$ cat config.mk
export PLATFORM = asap7
export DESIGN_NAME = ofdm_interleaver
export DESIGN_NICKNAME = d
export VERILOG_FILES = /design/src/rtl/wimax_pkg.sv /design/src/rtl/intlv_addr_gen.sv /design/src/rtl/ofdm_interleaver.sv
export SDC_FILE = /design/constraint.sdc
export NUM_CORES = 2
export LEC_CHECK = 0
export BUFFER_PORTS_ARGS = -buffer_cell BUFx2_ASAP7_75t_R
export CORE_MARGIN = 3
export CORE_UTILIZATION = 45
export CORNER = BC
export DETAILED_ROUTE_END_ITERATION = 7
export PLACE_DENSITY = 0.7
export SLEW_MARGIN = 0
export SYNTH_ARGS = -nofsm -noshare
export SYNTH_HDL_FRONTEND = slang
export SYNTH_SLANG_ARGS = --single-unit
$ cat constraint.sdc
# times in ps, capacitances in fF
create_clock -name clk -period 1130 [get_ports clk]
set_input_delay 113 -clock clk [delete_from_list [all_inputs] [get_ports clk]]
set_output_delay 113 -clock clk [all_outputs]
set_load 1 [all_outputs]
$ cat src/rtl/wimax_pkg.sv
// Shared 802.16 OFDM constants and rate lookups, used by fec, the interleaver
// and the mapper.
//   rate_legal  : rate_id in 0..6
//   rate_ncpc   : coded bits per subcarrier (1,2,4,6); illegal ids map to BPSK
//   ncpc_s      : max(Ncpc/2, 1)
//   ncpc_q      : Ncbps/16 = 12*Ncpc
//   ncpc_ncbps  : coded bits per OFDM symbol = 192*Ncpc
package wimax_pkg;

  localparam int unsigned NCBPS_MAX = 1152;
  localparam int unsigned AW        = 11;
  localparam int unsigned N_DATA_SC = 192;
  localparam int unsigned INTLV_D   = 16;

  localparam logic [3:0] RATE_BPSK_1_2  = 4'd0;
  localparam logic [3:0] RATE_QPSK_1_2  = 4'd1;
  localparam logic [3:0] RATE_QPSK_3_4  = 4'd2;
  localparam logic [3:0] RATE_16QAM_1_2 = 4'd3;
  localparam logic [3:0] RATE_16QAM_3_4 = 4'd4;
  localparam logic [3:0] RATE_64QAM_2_3 = 4'd5;
  localparam logic [3:0] RATE_64QAM_3_4 = 4'd6;

  function automatic logic rate_legal(input logic [3:0] rate_id);
    return rate_id <= RATE_64QAM_3_4;
  endfunction

  function automatic logic [2:0] rate_ncpc(input logic [3:0] rate_id);
    case (rate_id)
      RATE_QPSK_1_2,  RATE_QPSK_3_4:  return 3'd2;
      RATE_16QAM_1_2, RATE_16QAM_3_4: return 3'd4;
      RATE_64QAM_2_3, RATE_64QAM_3_4: return 3'd6;
      default:                        return 3'd1;
    endcase
  endfunction

  function automatic logic [1:0] ncpc_s(input logic [2:0] ncpc);
    case (ncpc)
      3'd4:    return 2'd2;
      3'd6:    return 2'd3;
      default: return 2'd1;
    endcase
  endfunction

  function automatic logic [6:0] ncpc_q(input logic [2:0] ncpc);
    case (ncpc)
      3'd2:    return 7'd24;
      3'd4:    return 7'd48;
      3'd6:    return 7'd72;
      default: return 7'd12;
    endcase
  endfunction

  function automatic logic [AW-1:0] ncpc_ncbps(input logic [2:0] ncpc);
    case (ncpc)
      3'd2:    return AW'(N_DATA_SC * 2);
      3'd4:    return AW'(N_DATA_SC * 4);
      3'd6:    return AW'(N_DATA_SC * 6);
      default: return AW'(N_DATA_SC);
    endcase
  endfunction

endpackage

$ cat src/rtl/intlv_addr_gen.sv
// Write-address generator for the two-permutation interleaver.
// Produces j_k for the current input bit k using only counters/accumulators.
//   clk, reset : clock, async active-high reset
//   start      : this step accepts k=0; ncpc is latched for the block
//   step       : advance to k+1 (wraps to 0 after the last bit)
//   ncpc       : coded bits per subcarrier, used on start
//   addr       : j_k for the current k
//   last       : current k is Ncbps-1
module intlv_addr_gen
  import wimax_pkg::*;
(
  input  logic          clk,
  input  logic          reset,
  input  logic          start,
  input  logic          step,
  input  logic [2:0]    ncpc,
  output logic [AW-1:0] addr,
  output logic          last
);

  logic [6:0]    q, q_cur;
  logic [1:0]    s, s_cur;
  logic [3:0]    r;            // k mod 16
  logic [6:0]    c;            // k div 16
  logic [1:0]    cm;           // c mod s
  logic [1:0]    rm;           // r mod s
  logic [AW-1:0] qr;           // Q*r
  logic [6:0]    sc;           // s*(c div s)
  logic [1:0]    diff;

  // At k=0 every term of addr is zero, so stale q/s from the previous block
  // are harmless until the first step reloads them.
  always_comb begin
    q_cur = start ? ncpc_q(ncpc) : q;
    s_cur = start ? ncpc_s(ncpc) : s;
  end

  assign diff = (cm >= rm) ? (cm - rm) : (cm + s - rm);
  assign addr = qr + AW'(sc) + AW'(diff);
  assign last = (r == 4'(INTLV_D - 1)) && (c == q - 7'd1);

  always_ff @(posedge clk or posedge reset) begin
    if (reset) begin
      q  <= 7'd12;
      s  <= 2'd1;
      r  <= '0;
      c  <= '0;
      cm <= '0;
      rm <= '0;
      qr <= '0;
      sc <= '0;
    end else if (step) begin
      q <= q_cur;
      s <= s_cur;
      if (last) begin
        r  <= '0;
        c  <= '0;
        cm <= '0;
        rm <= '0;
        qr <= '0;
        sc <= '0;
      end else if (r == 4'(INTLV_D - 1)) begin
        r  <= '0;
        rm <= '0;
        qr <= '0;
        c  <= c + 7'd1;
        if (cm == s_cur - 2'd1) begin
          cm <= '0;
          sc <= sc + {5'd0, s_cur};
        end else begin
          cm <= cm + 2'd1;
        end
      end else begin
        r  <= r + 4'd1;
        qr <= qr + AW'(q_cur);
        rm <= (rm == s_cur - 2'd1) ? '0 : rm + 2'd1;
      end
    end
  end

endmodule

$ cat src/rtl/ofdm_interleaver.sv
// 802.16 OFDM bit interleaver with ping-pong bank storage.
// One bank fills in permuted order while the other drains sequentially.
//   clk, reset : clock, async active-high reset
//   rate_id    : rate from fec, sampled on the first bit of each block
//   in_bits/in_valid/in_ready    : coded bit input handshake
//   out_bits/out_valid/out_ready : interleaved bit output handshake
//   rate_err   : sticky, illegal rate_id seen at a block start
module ofdm_interleaver
  import wimax_pkg::*;
(
  input  logic       clk,
  input  logic       reset,
  input  logic [3:0] rate_id,
  input  logic       in_bits,
  input  logic       in_valid,
  output logic       in_ready,
  output logic       out_bits,
  output logic       out_valid,
  input  logic       out_ready,
  output logic       rate_err
);

  logic          mem [0:1][0:NCBPS_MAX-1];
  logic [1:0]    full;
  logic          wr_bank, rd_bank, wr_first;
  logic [AW-1:0] len [0:1];
  logic [AW-1:0] rd_idx;
  logic [AW-1:0] wr_addr;
  logic [2:0]    wr_ncpc;
  logic          wr_fire, wr_start, wr_last;
  logic          rd_issue, rd_last;

  assign in_ready = !full[wr_bank];
  assign wr_fire  = in_valid && in_ready;
  assign wr_start = wr_fire && wr_first;
  assign wr_ncpc  = rate_ncpc(rate_id);

  assign rd_issue = full[rd_bank] && (!out_valid || out_ready);
  assign rd_last  = rd_idx == len[rd_bank] - AW'(1);

  intlv_addr_gen u_addr (
    .clk   (clk),
    .reset (reset),
    .start (wr_start),
    .step  (wr_fire),
    .ncpc  (wr_ncpc),
    .addr  (wr_addr),
    .last  (wr_last)
  );

  always_ff @(posedge clk) begin
    if (wr_fire) mem[wr_bank][wr_addr] <= in_bits;
  end

  // A bank is released once its final bit has moved into the output register:
  // its contents are no longer needed, so the writer can refill it on the very
  // next cycle and continuous input never sees in_ready drop.
  always_ff @(posedge clk or posedge reset) begin
    if (reset) begin
      full      <= '0;
      wr_bank   <= 1'b0;
      rd_bank   <= 1'b0;
      wr_first  <= 1'b1;
      len[0]    <= '0;
      len[1]    <= '0;
      rd_idx    <= '0;
      out_bits  <= 1'b0;
      out_valid <= 1'b0;
      rate_err  <= 1'b0;
    end else begin
      if (wr_fire) begin
        wr_first <= wr_last;
        if (wr_start) begin
          len[wr_bank] <= ncpc_ncbps(wr_ncpc);
          if (!rate_legal(rate_id)) rate_err <= 1'b1;
        end
        if (wr_last) begin
          full[wr_bank] <= 1'b1;
          wr_bank       <= !wr_bank;
        end
      end
      if (rd_issue) begin
        out_bits  <= mem[rd_bank][rd_idx];
        out_valid <= 1'b1;
        if (rd_last) begin
          full[rd_bank] <= 1'b0;
          rd_bank       <= !rd_bank;
          rd_idx        <= '0;
        end else begin
          rd_idx <= rd_idx + AW'(1);
        end
      end else if (out_valid && out_ready) begin
        out_valid <= 1'b0;
      end
    end
  end

endmodule

$ cat asap7_excerpts/config.mk
# From asap7/config.mk (excerpt)
# The design's config.mk overrides what is set with ?=.
export DONT_USE_CELLS          = *x1p*_ASAP7* *xp*_ASAP7*
export DONT_USE_CELLS          += SDF* ICG*
export MIN_ROUTING_LAYER       ?= M2
export MIN_CLK_ROUTING_LAYER   ?= M4
export MAX_ROUTING_LAYER       ?= M7
$ cat asap7_excerpts/tech.lef
# From asap7/lef/asap7_tech_1x_201209.lef (excerpt)
LAYER M2
  TYPE ROUTING ;
  DIRECTION HORIZONTAL ;
  WIDTH 0.018 ;
  PITCH 0.045 0.036 ;
END M2
LAYER M3
  TYPE ROUTING ;
  DIRECTION VERTICAL ;
  PITCH 0.036 ;
  WIDTH 0.018 ;
END M3
LAYER M4
  TYPE ROUTING ;
  DIRECTION HORIZONTAL ;
  PITCH 0.048 ;
  WIDTH 0.024 ;
END M4
LAYER M5
  TYPE ROUTING ;
  DIRECTION VERTICAL ;
  PITCH 0.048 ;
  WIDTH 0.024 ;
END M5
LAYER M6
  TYPE ROUTING ;
  DIRECTION HORIZONTAL ;
  PITCH 0.064 ;
  WIDTH 0.032 ;
END M6
LAYER M7
  TYPE ROUTING ;
  DIRECTION VERTICAL ;
  PITCH 0.064 ;
  WIDTH 0.032 ;
  TYPE ROUTING ;
  DIRECTION VERTICAL ;
END M7
# From asap7/lef/asap7sc7p5t_28_R_1x_220121a.lef (excerpt)
SITE asap7sc7p5t
  CLASS CORE ;
  SIZE 0.054 BY 0.270 ;
END asap7sc7p5t
$ cat asap7_excerpts/setRC.tcl
# From asap7/setRC.tcl (excerpt)
# kohm/um and fF/um, for estimates until the routed wires are extracted.
set_layer_rc -layer M2 -resistance 4.62311E-02 -capacitance 1.84542E-01
set_layer_rc -layer M3 -resistance 3.63251E-02 -capacitance 1.53955E-01
set_layer_rc -layer M4 -resistance 2.03083E-02 -capacitance 1.89434E-01
set_layer_rc -layer M5 -resistance 1.93005E-02 -capacitance 1.71593E-01
set_layer_rc -layer M6 -resistance 1.18619E-02 -capacitance 1.76146E-01
set_layer_rc -layer M7 -resistance 1.25311E-02 -capacitance 1.47030E-01
set_wire_rc -signal -resistance 3.23151E-02 -capacitance 1.73323E-01
set_wire_rc -clock -resistance 5.13971E-02 -capacitance 1.44549E-01
$ cat asap7_excerpts/cells.lib
/* Parts of the Liberty data used for synthesis and timing (excerpt, values as in the source).
   Cells: for some kinds of gate, the type with the most total area after synthesis. It also covers
   part of the worst setup path after synthesis. Delay tables are given for some arcs of that path.
   Of an arc's conditions, only those that set its delay on the path are kept. The other tables are
   samples, cut to their first index points. Units and nominal conditions, the same in each file,
   are given once. Everything else is left out. */
/* asap7/lib/NLDM/asap7sc7p5t_AO_RVT_FF_nldm_211120.lib.gz */
library (asap7sc7p5t_AO_RVT_FF_nldm_211120) {
  delay_model : table_lookup;
  capacitive_load_unit (1,ff);
  leakage_power_unit : "1pW";
  time_unit : "1ps";
  voltage_unit : "1V";
  input_threshold_pct_fall : 50;
  input_threshold_pct_rise : 50;
  nom_temperature : 0;
  nom_voltage : 0.77;
  output_threshold_pct_fall : 50;
  output_threshold_pct_rise : 50;
  slew_lower_threshold_pct_fall : 10;
  slew_lower_threshold_pct_rise : 10;
  slew_upper_threshold_pct_fall : 90;
  slew_upper_threshold_pct_rise : 90;
  operating_conditions (PVT_0P77V_0C) {
    process : 1;
    temperature : 0;
    voltage : 0.77;
  }
  lu_table_template (delay_template_7x7_x1) {
    variable_1 : input_net_transition;
    variable_2 : total_output_net_capacitance;
  }
  cell (AO21x1_ASAP7_75t_R) {
    area : 0.08748;
    pin (Y) {
      direction : output;
      function : "(A1 * A2) + (B)";
      timing () {
        related_pin : "A2";
        timing_sense : positive_unate;
        timing_type : combinational;
        cell_rise (delay_template_7x7_x1) {
          index_1 ("5, 10, 20, 40, 80, 160, 320");
          index_2 ("0.72, 1.44, 2.88, 5.76, 11.52, 23.04, 46.08");
          values ( \
            "12.3905, 14.6609, 18.7278, 26.4243, 41.5564, 71.7318, 132", \
            "13.773, 16.0403, 20.1113, 27.8128, 42.9539, 73.1253, 133.401", \
            "15.9433, 18.2661, 22.3658, 30.0145, 45.1426, 75.31, 135.583", \
            "18.6427, 20.9522, 25.113, 32.9493, 48.1292, 78.3025, 138.572", \
            "22.2918, 24.644, 28.7704, 36.5386, 51.8416, 82.3442, 142.557", \
            "26.7957, 29.3292, 33.5759, 41.3537, 56.4963, 86.8103, 147.537", \
            "31.6977, 34.6586, 39.2014, 47.1008, 62.3716, 92.7601, 153.257" \
          );
        }
      }
    }
    pin (A1) {
      direction : input;
      capacitance : 0.620008;
    }
    pin (A2) {
      direction : input;
      capacitance : 0.634173;
    }
    pin (B) {
      direction : input;
      capacitance : 0.634463;
    }
  }
}
/* asap7/lib/NLDM/asap7sc7p5t_OA_RVT_FF_nldm_211120.lib.gz */
library (asap7sc7p5t_OA_RVT_FF_nldm_211120) {
  cell (OA21x2_ASAP7_75t_R) {
    area : 0.10206;
    leakage_power () {
      value : 118.393;
    }
    pin (Y) {
      direction : output;
      function : "(A1 * B) + (A2 * B)";
    }
    pin (A1) {
      direction : input;
      capacitance : 0.618357;
    }
    pin (A2) {
      direction : input;
      capacitance : 0.64849;
    }
    pin (B) {
      direction : input;
      capacitance : 0.636321;
    }
  }
}
/* asap7/lib/NLDM/asap7sc7p5t_SIMPLE_RVT_FF_nldm_211120.lib.gz */
library (asap7sc7p5t_SIMPLE_RVT_FF_nldm_250407) {
  lu_table_template (delay_template_7x7) {
    variable_1 : input_net_transition;
    variable_2 : total_output_net_capacitance;
  }
  cell (AND2x2_ASAP7_75t_R) {
    area : 0.08748;
    pin (Y) {
      direction : output;
      function : "(A * B)";
      timing () {
        related_pin : "A";
        timing_sense : positive_unate;
        timing_type : combinational;
        cell_fall (delay_template_7x7) {
          index_1 ("5, 10, 20, 40, 80, 160, 320");
          index_2 ("1.44, 2.88, 5.76, 11.52, 23.04, 46.08, 92.16");
          values ( \
            "14.7889, 17.0451, 20.8803, 27.86, 41.3652, 68.1907, 121.715", \
            "16.4898, 18.7461, 22.5859, 29.5735, 43.0813, 69.8785, 123.438", \
            "19.8157, 22.0731, 25.917, 32.9184, 46.4411, 73.2667, 126.787", \
            "25.0816, 27.4386, 31.3662, 38.4146, 51.9648, 78.7589, 132.277", \
            "32.54, 35.0937, 39.1746, 46.3279, 59.9448, 86.7175, 140.217", \
            "43.3031, 46.1448, 50.5439, 57.8752, 71.442, 98.2539, 151.8", \
            "59.4116, 62.6412, 67.507, 75.2738, 89.032, 115.719, 169.205" \
          );
        }
      }
    }
    pin (A) {
      direction : input;
      capacitance : 0.565527;
    }
    pin (B) {
      direction : input;
      capacitance : 0.577011;
    }
  }
  cell (FAx1_ASAP7_75t_R) {
    area : 0.20412;
    pin (CON) {
      direction : output;
      function : "(!A * !B) + (!A * !CI) + (!B * !CI)";
    }
    pin (SN) {
      direction : output;
      function : "(A * B * !CI) + (A * !B * CI) + (!A * B * CI) + (!A * !B * !CI)";
      timing () {
        related_pin : "CON";
        timing_sense : negative_unate;
        timing_type : combinational_fall;
        when : "(A * B * !CI)";
        cell_fall (delay_template_7x7) {
          index_1 ("5, 10, 20, 40, 80, 160, 320");
          index_2 ("0.72, 1.44, 2.88, 5.76, 11.52, 23.04, 46.08");
          values ( \
            "7.15194, 9.48993, 14.0492, 23.0792, 41.0455, 76.9459, 148.735", \
            "8.70379, 11.0591, 15.6481, 24.691, 42.6825, 78.641, 150.401", \
            "10.9948, 13.9784, 18.8342, 27.9217, 45.9407, 81.909, 153.672", \
            "13.8285, 17.8343, 24.2401, 34.3816, 52.4539, 88.3954, 160.232", \
            "17.2182, 22.5335, 31.1232, 44.5893, 65.3944, 101.455, 173.248", \
            "21.0474, 28.0809, 39.5553, 57.6479, 85.2604, 127.301, 199.539", \
            "24.6668, 33.987, 49.1395, 73.3389, 110.231, 166.331, 251.124" \
          );
        }
      }
    }
    pin (A) {
      direction : input;
      capacitance : 2.04328;
    }
    pin (B) {
      direction : input;
      capacitance : 2.24198;
    }
    pin (CI) {
      direction : input;
      capacitance : 1.65129;
    }
  }
  cell (NAND2x1_ASAP7_75t_R) {
    area : 0.08748;
    cell_leakage_power : 73.0228;
    leakage_power () {
      value : 73.0228;
    }
    pin (Y) {
      direction : output;
      function : "(!A) + (!B)";
    }
    pin (A) {
      direction : input;
      capacitance : 1.07898;
    }
    pin (B) {
      direction : input;
      capacitance : 1.08055;
    }
  }
}
/* asap7/lib/NLDM/asap7sc7p5t_SEQ_RVT_FF_nldm_220123.lib */
library (asap7sc7p5t_SEQ_RVT_FF_nldm_220123) {
  power_lut_template (passive_power_template_7x1) {
    variable_1 : input_transition_time;
  }
  cell (DFFHQNx1_ASAP7_75t_R) {
    area : 0.2916;
    leakage_power () {
      value : 150.698;
    }
    pin (QN) {
      direction : output;
      function : "IQN";
    }
    pin (CLK) {
      direction : input;
      capacitance : 0.52201;
      internal_power () {
        when : "(!D * !QN)";
        fall_power (passive_power_template_7x1) {
          index_1 ("5, 10, 20");
          values ( \
            "0.729938, 0.724046, 0.718802" \
          );
        }
      }
    }
    pin (D) {
      direction : input;
      capacitance : 0.62135;
    }
    ff (IQN,IQNN) {
      clocked_on : "CLK";
      next_state : "!D";
    }
  }
}
# --- Word-level counts from Yosys, hierarchy flattened ---
# Memories as Yosys holds them, arrays and structs flattened.
# Cells that the tools add are included.
classes:
  n_mux: 52
  magnitude_cmp: 12
  n_eq_ne: 14
  add_sub_neg: 15
  n_reduce_logical: 26
  bitwise_logic: 8
op_table:
  columns: ["cell", "count"]
  rows:
  - ["$mux W1152", 1]
  - ["$mux W11", 9]
  - ["$mux W7", 6]
  - ["$pmux W11 S3", 1]
  - ["$ge A12 B12 Y1 const B", 2]
  - ["$mux W2", 12]
  - ["$not A11 Y12", 2]
  - ["$add A11 B7 Y11", 2]
  - ["$bwmux W22", 1]
  - ["$pmux W7 S3", 1]
  - ["$eq A4 B3 Y1 const B", 3]
  - ["$lt A12 B1 Y1 const B", 1]
  - ["$mux W1", 12]
  - ["$add A11 B1 Y11 const B", 1]
  - ["$add A11 B2 Y11", 1]
  - ["$bmux W1 S11", 1]
  - ["$demux W1 S11", 1]
  - ["$demux W11 S1", 1]
  - ["$eq A11 B11 Y1", 1]
  - ["$sub A11 B1 Y11 const B", 1]
  - ["$logic_and A1 B1 Y1", 9]
  - ["$pmux W3 S3", 1]
  - ["$eq A4 B2 Y1 const B", 2]
  - ["$mux W4", 2]
  - ["33 further kinds", 53]
totals:
  n_memories: 1
  ramBits: 2304
  reg_bits: 83
mem_list:
  columns: ["name", "words", "width", "read_ports", "rd_clocked_by_memory_dff", "wr", "line", "source"]
  rows:
  - ["mem", 2, 1152, 1, 0, 1, "ofdm_interleaver.sv:23", "logic mem [0:1][0:NCBPS_MAX-1];"]

# --- Longest topological paths before layout ---
depth:
  ltp_word: 11
  ltp_mapped: 23
  mapped_depth_nobuf: 20

# --- Cells and area by module ---
# Synthesis repeated with hierarchy kept, for this count alone.
unflattened:
  cells_unflattened: 15599
  area_unflattened_um2: 1905.256
modules_own_cells:
  columns: ["mod", "cells_each", "area_each_um2", "instances", "seq_area_each_um2"]
  rows:
  - ["ofdm_interleaver", 15253, 1857.259, 1, 682.840]
  - ["intlv_addr_gen", 346, 47.997, 1, 15.921]

# --- Worst setup path after synthesis ---
# No wires, ideal clock.
synth_path:
  path_kind: "register to register"
  start: "register u_addr.rm[0]"
  end: "memory mem[0][1148] (netlist name)"
  stages_incl_launch_ff: 22
  setup_time_ps: 15.1
  setup_slack_ps: 545.1
  n_path_buf: 3
  t_arrival_ps: 569.7
  t_required_ps: 1114.9
  cell_sequence: "DFFASRHQNx1 -> INVx1 -> NAND2x1 -> FAx1 -> AND2x2 -> AO21x1 -> FAx1 -> NAND2x1 -> INVx1 -> FAx1 -> OR2x2 -> AO21x1 -> AO21x2 -> AO21x1 -> AO21x1 -> AO31x2 -> AOI211x1 -> BUFx2 -> BUFx3 -> BUFx2 -> NAND2x1 -> AO21x1"
synth_via:
  elab_chain_len: 9
  word_cells_on_any_way: 12
  cone_classes: "add/sub (3); order compare (3); mux (4); bitwise (1); reduce/logical (1)"
synth_lines:
  columns: ["element", "line", "source"]
  rows:
  - ["start, declared", "intlv_addr_gen.sv:26", "logic [1:0] rm;"]
  - ["start signal, assigned", "intlv_addr_gen.sv:76", "rm <= (rm == s_cur - 2'd1) ? '0 : rm + 2'd1;"]
  - ["$sub A2 B2 Y2 / $ge A2 B2 Y1 (equally long branches)", "intlv_addr_gen.sv:38", "assign diff = (cm >= rm) ? (cm - rm) : (cm + s - rm);"]
  - ["$mux W2 *", "intlv_addr_gen.sv:38", null]
  - ["$add A11 B2 Y11 *", "intlv_addr_gen.sv:39", "assign addr = qr + AW'(sc) + AW'(diff);"]
  - ["$not A11 Y12 (not written as such) *", "ofdm_interleaver.sv:52", "if (wr_fire) mem[wr_bank][wr_addr] <= in_bits;"]
  - ["$ge A12 B12 Y1 (not written as such) / $lt A12 B1 Y1 (equally long branches)", "ofdm_interleaver.sv:52", null]
  - ["$logic_and A1 B1 Y1 (not written as such)", "ofdm_interleaver.sv:52", null]
  - ["$mux W1 (not written as such)", "ofdm_interleaver.sv:52", null]
  - ["$demux W1 S11 *", "ofdm_interleaver.sv:52", null]
  - ["$mux W1152 (not written as such) *", "ofdm_interleaver.sv:52", null]
  - ["end, declared", "ofdm_interleaver.sv:23", null]
# Mark *: on every way between the ends. The rest lies on a longest branch, timed or not.

# --- Worst setup path in the final report ---
layout_path:
  start: "register u_addr.rm[0]"
  end: "memory mem[0][571] (netlist name)"
# The elaborated chain is that of the path after synthesis.

# --- The excerpt's cells in the synthesized netlist ---
synth_cells_by_type:
  columns: ["cell", "count", "area_um2"]
  rows:
  - ["DFFHQNx1", 2304, 671.846]
  - ["NAND2x1", 2355, 206.015]
  - ["OA21x2", 1838, 187.586]
  - ["AO21x1", 1349, 118.011]
  - ["AND2x2", 148, 12.947]
  - ["FAx1", 8, 1.633]
  - ["types not in the excerpt (45)", 10396, 943.924]
  - ["total", 18398, 2141.962]

# --- Worst setup path after synthesis, arc by arc ---
# No wires, ideal clock.
synth_path_start:
  path_kind: "register to register"
  launch_clk_at_ps: 0.0
synth_path_arcs:
  columns: ["cell", "pins", "edges", "in_slew_ps", "fanout", "load_cap_fF", "cell_delay_ps", "t_out_ps"]
  rows:
  - ["DFFASRHQNx1", "CLK to QN", "rise to fall", 0.0, 3, 2.20, 42.2, 42.2]
  - ["INVx1", "A to Y", "fall to rise", 23.2, 5, 4.04, 20.1, 62.3]
  - ["NAND2x1", "B to Y", "rise to fall", 28.4, 2, 2.30, 13.5, 75.9]
  - ["FAx1", "CI to CON", "fall to rise", 17.9, 3, 1.88, 23.6, 99.4]
  - ["FAx1", "CON to SN", "rise to fall", 41.6, 1, 0.55, 13.0, 112.4]
  - ["AND2x2", "A to Y", "fall to fall", 24.6, 1, 0.63, 19.7, 132.2]
  - ["AO21x1", "B to Y", "fall to fall", 5.8, 1, 1.65, 17.9, 150.1]
  - ["FAx1", "CI to SN", "fall to fall", 12.1, 4, 4.54, 76.2, 226.3]
  - ["NAND2x1", "A to Y", "fall to rise", 70.0, 3, 2.39, 29.2, 255.6]
  - ["INVx1", "A to Y", "rise to fall", 33.0, 1, 1.65, 12.8, 268.3]
  - ["FAx1", "CI to CON", "fall to rise", 15.7, 5, 3.83, 33.2, 301.5]
  - ["OR2x2", "B to Y", "rise to rise", 62.6, 2, 1.25, 24.2, 325.7]
  - ["AO21x1", "A2 to Y", "rise to rise", 9.0, 1, 0.62, 13.2, 338.9]
  - ["AO21x2", "A1 to Y", "rise to rise", 7.3, 5, 4.13, 19.8, 358.7]
  - ["AO21x1", "A2 to Y", "rise to rise", 16.2, 4, 3.57, 23.3, 382.1]
  - ["AO21x1", "A1 to Y", "rise to rise", 24.3, 5, 4.97, 27.1, 409.2]
  - ["AO31x2", "A1 to Y", "rise to rise", 32.3, 2, 2.22, 22.8, 432.0]
  - ["AOI211x1", "A2 to Y", "rise to fall", 12.1, 7, 4.04, 27.2, 459.2]
  - ["BUFx2", "A to Y", "fall to fall", 45.7, 10, 6.34, 30.9, 490.1]
  - ["BUFx3", "A to Y", "fall to fall", 19.7, 10, 5.75, 21.1, 511.2]
  - ["BUFx2", "A to Y", "fall to fall", 13.0, 10, 12.01, 29.5, 540.6]
  - ["NAND2x1", "A to Y", "fall to rise", 32.4, 1, 0.63, 14.6, 555.2]
  - ["AO21x1", "A2 to Y", "rise to rise", 14.9, 1, 0.62, 14.5, 569.7]
synth_path_end:
  t_arrival_ps: 569.7
  t_required_ps: 1114.9
  setup_slack_ps: 545.1

==> results.json <==
{
  "worst-setup-path-type": "reg -> reg",
  "max_cap_viol_count": 0,
  "clock_skew_ps": 14.8,
  "avgSynthCellArea_um2": 0.116,
  "post-route-period-util_pct": 74.3,
  "syn-instance-count": 18400,
  "fin_nets": 16900,
  "grt_overflow_total": 0,
  "synthArstFlopShare_pct": 2.99,
  "worstSetupStartpointType": "flop",
  "seq_area_um2": 699,
  "cts_tree": "built",
  "insertedDiodeCount": 0,
  "worstPathMaxFanout": 148,
  "wl_per_cell_um": 3.19,
  "fillers": 23100,
  "yosys_most_used_dff": "DFFHQNx1",
  "grt_setup_unrepaired": "false",
  "dieWidth_um": 75.0,
  "antenna_left": 0,
  "clkTransAtPathRegs_ps": 15,
  "rrSetupSlack_ps": 291,
  "hold_path_class": "in -> reg",
  "insertion_delay_ps": 115,
  "worstMarginPinSlew_ps": 511,
  "die_y_um": 75.0,
  "routed-via-count": 164000,
  "h-tree-depth": 3,
  "power_density_nw_per_um2": 4380,
  "synth_cell_types": 51,
  "drt_wl_total_mm": 56.8,
  "dp_cells": 17600,
  "power_leakage_nw": 1560,
  "numCtsBuffers": 124,
  "vias_per_cell": 9.20,
  "setup_viol": 0,
  "grt_start_max_net_pins": 157,
  "io_pins": 13,
  "dp.final_hpwl_mm": 34.3,
  "remaining_drc_errors": 0,
  "start_util_pct": 45.3,
  "ys_seq_area_share_pct": 32.6,
  "dr.pass1.iters": 5,
  "core_um2": 4730,
  "fin_cells": 17800,
  "cts_max_path_buffers": 4,
  "drive_above_1_share_pct": 22.8,
  "grt_usage_pct": 11.4,
  "r2r-start": "u_addr.rm[0]$_DFFE_PP0P_",
  "crit_path_end_kind": "flop",
  "multiInputGateArea_um2": 1230,
  "dieArea_um2": 5620,
  "syn_to_final_growth_pct": -0.950,
  "grt_pass1_wl_mm": 81.9,
  "critPathArrivalTime_ps": 934,
  "grt_pass1_vias": 138000,
  "relSlewSlack_pct": -59.8,
  "min_to": "rate_err$_DFFE_PP0P_",
  "drt_iter0_markers": 4104,
  "mostFrequentLayoutCells": "NAND2x1, DFFHQNx1, AND3x1, OA21x2, INVx1",
  "worst_hold_path.num_cells": 3,
  "synth_seq_cells": 2375,
  "rows": 254,
  "min_period_ps": 839,
  "netlist_area_um2": 2140,
  "rr_worst_depth": 17,
  "cts_setup_buffers": 0,
  "hold_viol_final": 0,
  "tns_ps": 0,
  "status": "finished, violations left",
  "maxSlewViolCount": 528,
  "yosys_warnings": 1,
  "rr_endpoint": "mem[0][571]$_DFFE_PP_",
  "final_common_cell": "NAND2x1",
  "clockRootBuffer": "BUFx16f",
  "io_buffers": 12,
  "place.gp.congestion": 0.592,
  "ir_drop_mv": 2.40,
  "failed_checks": "max-slew violations",
  "required_ps": 1225,
  "max_freq_ghz": 1.19,
  "min_from": "rate_id[3]",
  "cts_num_sinks": 2375
}
==> where the power goes <==
group / internal, W / leakage, nW / switching, W / total [W]
sequential: 0.00315 / 354 / 0.0000218 / 0.00317
clock: 0.00175 / 69.3 / 0.00121 / 0.00296
combinational: 0.00117 / 1140 / 0.00200 / 0.00317
total: 0.00607 / 1560 / 0.00323 / 0.00930
==> worst max-delay path by stage <==
stage	startpoint	end	slack, ps	cells past startpoint
finish	u_addr.rm[0]$_DFFE_PP0P_	mem[0][571]$_DFFE_PP_	291	17
global route	u_addr.rm[0]$_DFFE_PP0P_	mem[1][339]$_DFFE_PP_	329	17
CTS	u_addr.rm[0]$_DFFE_PP0P_	mem[0][338]$_DFFE_PP_	366	17
detailed placement	u_addr.rm[0]$_DFFE_PP0P_	mem[1][339]$_DFFE_PP_	367	17
global placement	u_addr.rm[0]$_DFFE_PP0P_	mem[0][307]$_DFFE_PP_	378	17
floorplan	u_addr.rm[0]$_DFFE_PP0P_	mem[0][1148]$_DFFE_PP_	545	21
==> through the flow <==
step,power [W],hold slack [ps],setup slack [ps],util (%),area [um2]
3_5_place_dp,0.00635,35.1,367,43.3,2050
6_report,0.00930,29.8,291,44.9,2120
3_3_place_gp,0.00635,34.8,378,43.3,2050
4_1_cts,0.00921,1.79,366,44.8,2120
5_1_grt,0.00944,23.5,329,44.9,2120
2_1_floorplan,0.00575,34.1,545,-,2150
==> flip-flops by register name, summed over array words and instances (netlist names) <==
| name | flops |
|---|---|
| u_addr.s | 2 |
| rd_bank | 1 |
| u_addr.r | 4 |
| mem | 2304 |
| len | 10 |
| u_addr.qr | 11 |
| out_valid | 1 |
| u_addr.sc | 7 |
| u_addr.cm | 2 |
| out_bits | 1 |
| u_addr.q | 7 |
| rate_err | 1 |
| u_addr.c | 7 |
| rd_idx | 11 |
| wr_first | 1 |
| wr_bank | 1 |
| u_addr.rm | 2 |
| full | 2 |
==> cell usage after synthesis (all sizes together) (410+ instances only) <==
library cell  number  share of area (%)
AOI21            455                2.5
DFFHQN          2304                 31
OA21            1838                8.8
NOR2             865                3.5
AO21            1369                5.6
OA211            856                4.7
OR3              775                3.2
INV             1637                3.3
AND3            2019                8.2
BUF             1916                6.7
NAND2           2395                9.9
OR4              410                2.0
==> critical path: stages, from the launching register on <==
cell,delay [ps]
DFFASRHQNx1,48
INVx1,22
NAND2x1,15
FAx1,40
AND2x2,20
AO21x1,18
FAx1,81
NAND2x1,37
AO21x1,22
AO21x2,22
AO31x2,19
AOI21x1,11
OA22x2,48
NOR3x2,75
BUFx6f,50
AND3x1,61
OR3x1,15
OA21x2,15
==> metal layers <==
metal	global-route usage (%)	routed length [um]	up-vias
M7	0.0964	58	-
M5	1.59	1220	37
M4	3.59	8160	766
M3	23.1	27200	12100
M6	0.0618	56	14
M1	-	-	59800
M2	27.0	20100	91000
==> cell families after synthesis <==
kind of cell	Yosys count	synth area share, %
buffers and inverters	3553	10.1
AO/OA/AOI/OAI	5161	26.5
adder cells (fa/ha/maj)	15	0.119
flip-flops	2375	32.6
XOR/XNOR	61	0.457
AND/OR/NAND/NOR	7232	30.2
other	1	0.00204
==> final cells by class <==
class	count	share of cell area (%)
Clock buffer	189	3.10
Clock inverter	36	0.177
Timing Repair Buffer	252	1.32
Tie cell	71	0.146
Tap cell	764	1.05
Inverter	1637	3.38
Sequential cell	2375	32.9
Multi-Input combinational cell	12500	57.9
==> timing repair <==
item,in CTS,in global routing
resized for setup,0,0
hold buffers,4,0
hold endpoints to repair,19,0
Power figures use the tool's default switching activity.
